==> config.mk <==
export PLATFORM = ihp-sg13g2
export DESIGN_NAME = mem_access_unit
export DESIGN_NICKNAME = d
export VERILOG_FILES = /design/src/rtl/mem_access_unit.sv
export SDC_FILE = /design/constraint.sdc
export NUM_CORES = 1
export LEC_CHECK = 0
export ABC_CLOCK_PERIOD_IN_PS = 1300
export BUFFER_PORTS_ARGS = -buffer_cell sg13g2_buf_2
export CAP_MARGIN = 30
export CORE_ASPECT_RATIO = 0.9
export CORE_MARGIN = 20
export CORE_UTILIZATION = 40
export DETAILED_ROUTE_END_ITERATION = 6
export GPL_TIMING_DRIVEN = 0
export PLACE_DENSITY = 0.69
export SYNTH_ARGS = -nofsm -noshare
export SYNTH_HDL_FRONTEND = slang
export SYNTH_SLANG_ARGS = --single-unit
==> constraint.sdc <==
create_clock -name clk -period 1.3 [get_ports clk]
set_input_delay 0.13 -clock clk [delete_from_list [all_inputs] [get_ports clk]]
set_output_delay 0.13 -clock clk [all_outputs]
set_load 0.05 [all_outputs]
==> src/rtl/mem_access_unit.sv <==
//------------------------------------------------------------------------------
// mem_access_unit
//
// Memory front end for the multi-cycle datapath. Turns the per-step control
// levels (MemRd/MemWr/IorD/IRWr) from the microprogrammed control unit into a
// registered req/ready handshake to a variable-latency unified memory. Holds
// the Instruction Register and Memory Data Register and asserts Stall while an
// access is in flight.
//
// Optional build macro:
//   MEM_TIMEOUT_EN : abort an access after TIMEOUT_CYCLES WAIT cycles without
//                    mem_ready, setting the sticky bus_err flag.
//
// Parameters:
//   TIMEOUT_CYCLES : WAIT cycles tolerated before abort (1..255), only used
//                    when MEM_TIMEOUT_EN is defined.
//
// Ports:
//   clk, rst_n                    clock, asynchronous active-low reset
//   MemRd, MemWr, IorD, IRWr      control levels, held stable while Stall=1
//   PC, ALUOut, B                 instruction address, data address, store data
//   mem_req, mem_we               registered request / write enable
//   mem_addr, mem_wdata           registered address / write data
//   mem_rdata, mem_ready          read data / access complete from memory
//   IR, OP_Code, MDR              instruction reg, IR[31:26], memory data reg
//   Stall                         combinational hold to control unit and PC
//   bus_err                       sticky error flag
//------------------------------------------------------------------------------
module mem_access_unit #(
    parameter int TIMEOUT_CYCLES = 255
) (
    input  logic        clk,
    input  logic        rst_n,
    input  logic        MemRd,
    input  logic        MemWr,
    input  logic        IorD,
    input  logic        IRWr,
    input  logic [31:0] PC,
    input  logic [31:0] ALUOut,
    input  logic [31:0] B,
    output logic        mem_req,
    output logic        mem_we,
    output logic [31:0] mem_addr,
    output logic [31:0] mem_wdata,
    input  logic [31:0] mem_rdata,
    input  logic        mem_ready,
    output logic [31:0] IR,
    output logic [5:0]  OP_Code,
    output logic [31:0] MDR,
    output logic        Stall,
    output logic        bus_err
);

    localparam int DATA_W = 32;

    if (TIMEOUT_CYCLES < 1 || TIMEOUT_CYCLES > 255) begin : g_bad_timeout
        $error("mem_access_unit: TIMEOUT_CYCLES must be within 1..255");
    end

    typedef enum logic [1:0] {
        IDLE = 2'd0,
        WAIT = 2'd1,
        DONE = 2'd2
    } state_t;

    state_t              r_state;
    state_t              w_state_nxt;
    logic                w_issue;
    logic                r_req;
    logic                r_we;
    logic                r_ird;
    logic [DATA_W-1:0]   r_addr;
    logic [DATA_W-1:0]   r_wdata;
    logic [DATA_W-1:0]   r_ir;
    logic [DATA_W-1:0]   r_mdr;
    logic                r_bus_err;

`ifdef MEM_TIMEOUT_EN
    localparam logic [7:0] TO_LAST = 8'(TIMEOUT_CYCLES - 1);
    logic [7:0]          r_cnt;
    logic                w_timeout;

    // Counter holds the number of ready-less WAIT cycles already elapsed, so
    // the abort fires in the TIMEOUT_CYCLES-th WAIT cycle. Ready has priority.
    assign w_timeout = (r_state == WAIT) && !mem_ready && (r_cnt == TO_LAST);
`endif

    // ---- FSM state register ----
    always_ff @(posedge clk or negedge rst_n) begin
        if (!rst_n) begin
            r_state <= IDLE;
        end else begin
            r_state <= w_state_nxt;
        end
    end

    // ---- FSM next state and combinational Stall ----
    always_comb begin
        w_state_nxt = r_state;
        w_issue     = 1'b0;
        Stall       = 1'b0;
        case (r_state)
            IDLE: begin
                if (MemRd || MemWr) begin
                    Stall       = 1'b1;
                    w_issue     = 1'b1;
                    w_state_nxt = WAIT;
                end
            end
            WAIT: begin
                Stall = 1'b1;
                if (mem_ready) begin
                    w_state_nxt = DONE;
                end
`ifdef MEM_TIMEOUT_EN
                else if (w_timeout) begin
                    w_state_nxt = DONE;
                end
`endif
            end
            // One Stall-free cycle lets the control unit step past the
            // memory micro-op before any new request can be issued.
            DONE:    w_state_nxt = IDLE;
            default: w_state_nxt = IDLE;
        endcase
    end

    // ---- Request, address and data registers ----
    always_ff @(posedge clk or negedge rst_n) begin
        if (!rst_n) begin
            r_req     <= 1'b0;
            r_we      <= 1'b0;
            r_ird     <= 1'b0;
            r_addr    <= '0;
            r_wdata   <= '0;
            r_ir      <= '0;
            r_mdr     <= '0;
            r_bus_err <= 1'b0;
`ifdef MEM_TIMEOUT_EN
            r_cnt     <= 8'd0;
`endif
        end else begin
            if (w_issue) begin
                r_req   <= 1'b1;
                r_addr  <= IorD ? ALUOut : PC;
                r_wdata <= B;
                // A conflicting MemRd+MemWr step is treated as a write, so
                // it must never load IR.
                r_we    <= MemWr;
                r_ird   <= IRWr & ~MemWr;
                if (MemRd && MemWr) begin
                    r_bus_err <= 1'b1;
                end
`ifdef MEM_TIMEOUT_EN
                r_cnt   <= 8'd0;
`endif
            end

            if (r_state == WAIT) begin
                if (mem_ready) begin
                    if (!r_we) begin
                        r_mdr <= mem_rdata;
                        if (r_ird) begin
                            r_ir <= mem_rdata;
                        end
                    end
                    r_req <= 1'b0;
                    r_we  <= 1'b0;
                end
`ifdef MEM_TIMEOUT_EN
                else if (w_timeout) begin
                    r_req     <= 1'b0;
                    r_we      <= 1'b0;
                    r_bus_err <= 1'b1;
                end else begin
                    r_cnt <= r_cnt + 8'd1;
                end
`endif
            end
        end
    end

    assign mem_req   = r_req;
    assign mem_we    = r_we;
    assign mem_addr  = r_addr;
    assign mem_wdata = r_wdata;
    assign IR        = r_ir;
    assign OP_Code   = r_ir[31:26];
    assign MDR       = r_mdr;
    assign bus_err   = r_bus_err;

endmodule

### Word level (Yosys, flattened, before mapping)

Index checks and enable logic that the tools add are counted.

* register bits: 134
* bits of input ports: 135
* output and inout port bits: 138
* word-level logic and storage cells: 35

* eq/ne operators: 3
* muxes and demuxes: 13
* bitwise operators: 3
* reductions and logical operators: 7

Operator list (number)
* $mux W32: 1
* $mux W1: 8
* $mux W2: 2
* $ne A2 B2 Y1 const B: 2
* $pmux W2 S2: 1
* $reduce_and A2 Y1: 2
* $reduce_and A4 Y1: 1
* $reduce_and A3 Y1: 1
* $eq A2 B1 Y1 const B: 1
* $logic_not A2 Y1: 1
* $not A1 Y1: 2
* $pmux W1 S2: 1
* $and A1 B1 Y1: 1
* $logic_and A1 B1 Y1: 1
* $logic_or A1 B1 Y1: 1

### Longest topological paths before layout

* word-level depth: 6
* gate-level depth with buffers: 5
* gate-level depth less buffers: 3

### Worst setup path after synthesis

Ideal clock, no wire load.

* path type: flip-flop to flip-flop
* start: register r_state[0]
* end: register r_ir[26] (netlist: IR[26])
* library setup time: 0.123 ns
* data arrival time: 0.916 ns
* required time: 1.177 ns
* path slack: 0.261 ns
* cell stages (with the launch flop): 5
* clock period less this slack: 1.039 ns
* cells stage by stage: dfrbpq_1 -> nand3b_1 -> nor3_2 -> buf_8 -> mux2_1

* longest elaborated chain between the ends: 2

RTL lines
* start, declared: line 66 `state_t r_state;`
* start signal, assigned: line 93 `r_state <= w_state_nxt;`
* $eq A2 B1 Y1: line 159 `if (r_state == WAIT) begin`
* $reduce_and A4 Y1 (no source line)
* end signal, assigned: line 164 `r_ir <= mem_rdata;`
* end, declared: line 74 `logic [DATA_W-1:0] r_ir;`

Every way passes these cells.
A chain may end at the register's enable or synchronous reset.

### Final worst setup path

* start: register r_state[0]
* end: register r_ir[27] (netlist: IR[27])

Same word-level chain as after synthesis.

==> flow_metrics.env <==
export IMPL_startpoint_type="flip-flop"
export IMPL_fin_skew_ns=0.01574
export IMPL_tap_cells=0
export IMPL_die_area_mm2=0.03905
export IMPL_cts_buffers=49
export IMPL_power_density_mw_per_mm2=1414
export IMPL_grtUsagemetal2_pct=21.03
export IMPL_rows=38
export IMPL_slowest_delay_ns=0.22
export IMPL_cp_end_kind="flip-flop"
export IMPL_worst_pin_slew_ns=0.2371
export IMPL_timing_fmax_ghz=0.8315
export IMPL_wl_metal2_um=13640
export IMPL_drv_fanout=1
export IMPL_overflow=0
export IMPL_clkPwrFrac_pct=23.5
export IMPL_drt_iter0_drc=102
export IMPL_path_cells="nand3b_1 -> nor3_2 -> buf_8 -> buf_8 -> buf_2 -> mux2_1"
export IMPL_use_metal3_pct=15.55
export IMPL_fin_crit_sh_pct=92.51
export IMPL_layout_nets=914
export IMPL_violations="fanout limit"
export IMPL_cp_data_arrival_time_ns=1.45
export IMPL_cts_tree="done"
export IMPL_grt_util_metal4_pct=0
export IMPL_leakage_nw=686.4
export IMPL_worstHoldPathType="input pin to flip-flop"
export IMPL_synth_avg_cell_area_um2=28.95
export IMPL_grt_busiest_layer="Metal2"
export IMPL_initial_utilization_pct=41.75
export IMPL_p_seq_share_pct=41.0
export IMPL_worst_path_dominant_cell_family="simple AND/OR/NAND/NOR gates"
export IMPL_vdd_drop_max_mv=11.82
export IMPL_wirelength_um=26610
export IMPL_ant_nets=0
export IMPL_final_layout_size_suffix_gt1_share_pct=44.96
export IMPL_pre_cts_ws_ns=-0.1848
export IMPL_ys_ff_latch=134
export IMPL_multiInputGateArea_mm2=0.003104
export IMPL_die_y_um=189.5
export IMPL_fin_ws_ns=0.09733
export IMPL_drtPass1Iterations=4
export IMPL_syn_inst=343
export IMPL_rsz0062_at_grt="false"
export IMPL_p_switching_w=0.007068
export IMPL_p_comb_share_pct=35.6
export IMPL_worstPathRequired_ns=1.55
export IMPL_setup_viol=0
export IMPL_yosysWarnings=1
export IMPL_tns_ns=0
export IMPL_cap_violations=0
export IMPL_fp_coreArea_mm2=0.02379
export IMPL_metal4_length_um=51
export IMPL_hold_viol=0
export IMPL_port_buffers=271
export IMPL_dp_hpwl_um=19990
export IMPL_synth_distinct_cells=19
export IMPL_num_antenna_cells=0
export IMPL_wl_metal3_um=12920
export IMPL_crit_top_cell="buf_8"
export IMPL_via_per_inst=5.396
export IMPL_cts_clk_slew_worst_paths_ns=0.02
export IMPL_areaGrowthSynthToFinish_pct=56.00
export IMPL_grt_pass1_vias=4935
export IMPL_cts_htree_levels=5
export IMPL_p_sw_share_pct=32.26
export IMPL_path_buf_inv=3
export IMPL_crit_path_top_delay_cell="dfrbpq_1"
export IMPL_wl_per_cell_um=33.98
export IMPL_slew_viol_final=0
export IMPL_synth_nets=478
export IMPL_route_detailed_drc=0
export IMPL_yosysSeqAreaShare_pct=66.11
export IMPL_path_class="flip-flop to flip-flop"
export IMPL_track_usage_pct=9.013
export IMPL_cts_sinks=134
export IMPL_seq_area_mm2=0.006565
export IMPL_antenna_found_initial=0
export IMPL_slew_headroom_pct=90.55
export IMPL_path_max_fanout=8
export IMPL_num_vias=4225
export IMPL_cts_root_buf="buf_8"
export IMPL_p_total_w=0.02191
export IMPL_synth_area_mm2=0.009930
export IMPL_clk_latency_ns=0.38
export IMPL_grt_first_pass_wirelength_um=38660
export IMPL_grt_max_degree=17
export IMPL_cts_max_path_buffers=3
export IMPL_ios=273
export IMPL_p_int_w=0.01484
export IMPL_fill_cells=1022
export IMPL_gp_congestion=0.6317
export IMPL_fin_crit_ns=1.203
export IMPL_die_w_um=206.1
export IMPL_status="finished with violations"
[worst paths after layout]
| path | cells past startpoint | startpoint | to | slack [ns] |
|---|---|---|---|---|
| setup / recovery | 6 | r_state[0]$_DFFE_PN0P_ | IR[27]$_DFFE_PN0P_ | 0.1 |
| hold / removal | 3 | ALUOut[28] | mem_addr[28]$_DFFE_PN0P_ | 0.05 |
| setup reg to reg | 6 | r_state[0]$_DFFE_PN0P_ | IR[27]$_DFFE_PN0P_ | 0.1 |
| hold reg to reg | 1 | bus_err$_DFFE_PN0P_ | bus_err$_DFFE_PN0P_ | 0.28 |
| max in group asynchronous | 4 | rst_n | mem_addr[29]$_DFFE_PN0P_ | 0.65 |
| min in group asynchronous | 2 | rst_n | mem_wdata[30]$_DFFE_PN0P_ | 0.09 |
[worst min-delay path, cell delays in order]
cell and delay (ns):
buf_2 0.05, mux2_1 0.09, mux2_1 0.09
[repair_timing]
action,4_1_cts,5_1_grt
setup buffers,1,3
hold buffers,68,2
resized for setup,17,7
endpoints found under the setup margin,96,66
pin swaps,1,2
endpoints found under the hold margin,100,1
[layer usage]
layer	vias to the layer above	part of all wire (%)
Metal3	10	49
Metal2	2008	51
Metal1	2207	-
Metal5	-	0
Metal4	0	0.19
[per-stage QoR]
step	utilization (%)	hold slack (ns)	std cells	area, um2
final	65.13	0.04632	783	15490
after floorplan	-	0.2108	343	9930
after detailed placement	53.30	0.2828	654	12680
after global placement	52.08	0.2803	614	12390
after global routing	65.13	0.002011	783	15490
after CTS	64.72	0.01782	778	15400
[placed cells by master (no fill, tap or decap), drive strengths merged, types with 2 or more instances in the layout]
| cell type | netlist | final |
|---|---|---|
| buf | 23 | 387 |
| mux2 | 160 | 160 |
| dfrbpq | 134 | 134 |
| dlygate4sd3 | 0 | 70 |
| inv | 5 | 11 |
| o21ai | 5 | 5 |
| nor2 | 4 | 4 |
| nand2b | 2 | 2 |
| nand2 | 2 | 2 |
| nand3 | 2 | 2 |
[logic make-up (layout without fill, tap and decap cells)]
logic type | count (synthesis) | count (layout) | synth area share (%)
compound gates | 7 | 7 | 0.6574
buf+inv | 28 | 468 | 2.631
flops | 134 | 134 | 66.11
mux | 160 | 160 | 29.27
simple gates | 14 | 14 | 1.334
[area by class of cell]
| class | count | area share (%) |
|---|---|---|
| plain buffers | 23 | 1.511 |
| repair buffers | 385 | 25.98 |
| clock buffers | 49 | 9.710 |
| clock inverters | 6 | 0.2108 |
| multi-input cells | 181 | 20.04 |
| inverters | 5 | 0.1757 |
| flip-flops and latches | 134 | 42.38 |
[power groups by stage]
stage | sequential (W) | clock, W | combinational, W
after global routing | 0.00913 | 0.00542 | 0.00815
final | 0.00897 | 0.00514 | 0.00779
after global placement | 0.00895 | 0 | 0.00740
after detailed placement | 0.00896 | 0 | 0.00758
after CTS | 0.00897 | 0.00519 | 0.00777
after floorplan | 0.0120 | 0 | 0.00205
[flip-flops by register name, indices dropped and copies added, names as in the netlist]
signal and cells:
r_ird 1, r_state 2, bus_err 1, mem_we 1
mem_addr 32, IR 32, mem_wdata 32, mem_req 1
MDR 32
[synth_stat cells]
master    number  area, um2
o21ai_1        5      45.36
buf_2         10      90.72
mux2_2         2      39.92
dfrbpq_1     134       6564
buf_1         10      72.58
nor2_2         1      10.89
mux2_1       158       2867
inv_1          5      27.22
nand3_1        2      18.14
nand2b_1       2      18.14
nor3_2         1      16.33
or2_2          1      10.89
a21oi_1        1      9.072
nor2b_1        1      9.072
nor2_1         3      21.77
nand3b_1       1      12.70
a22oi_1        1      10.85
buf_8          3      70.76
nand2_1        2      14.52
(Power assumes the default switching activity.)
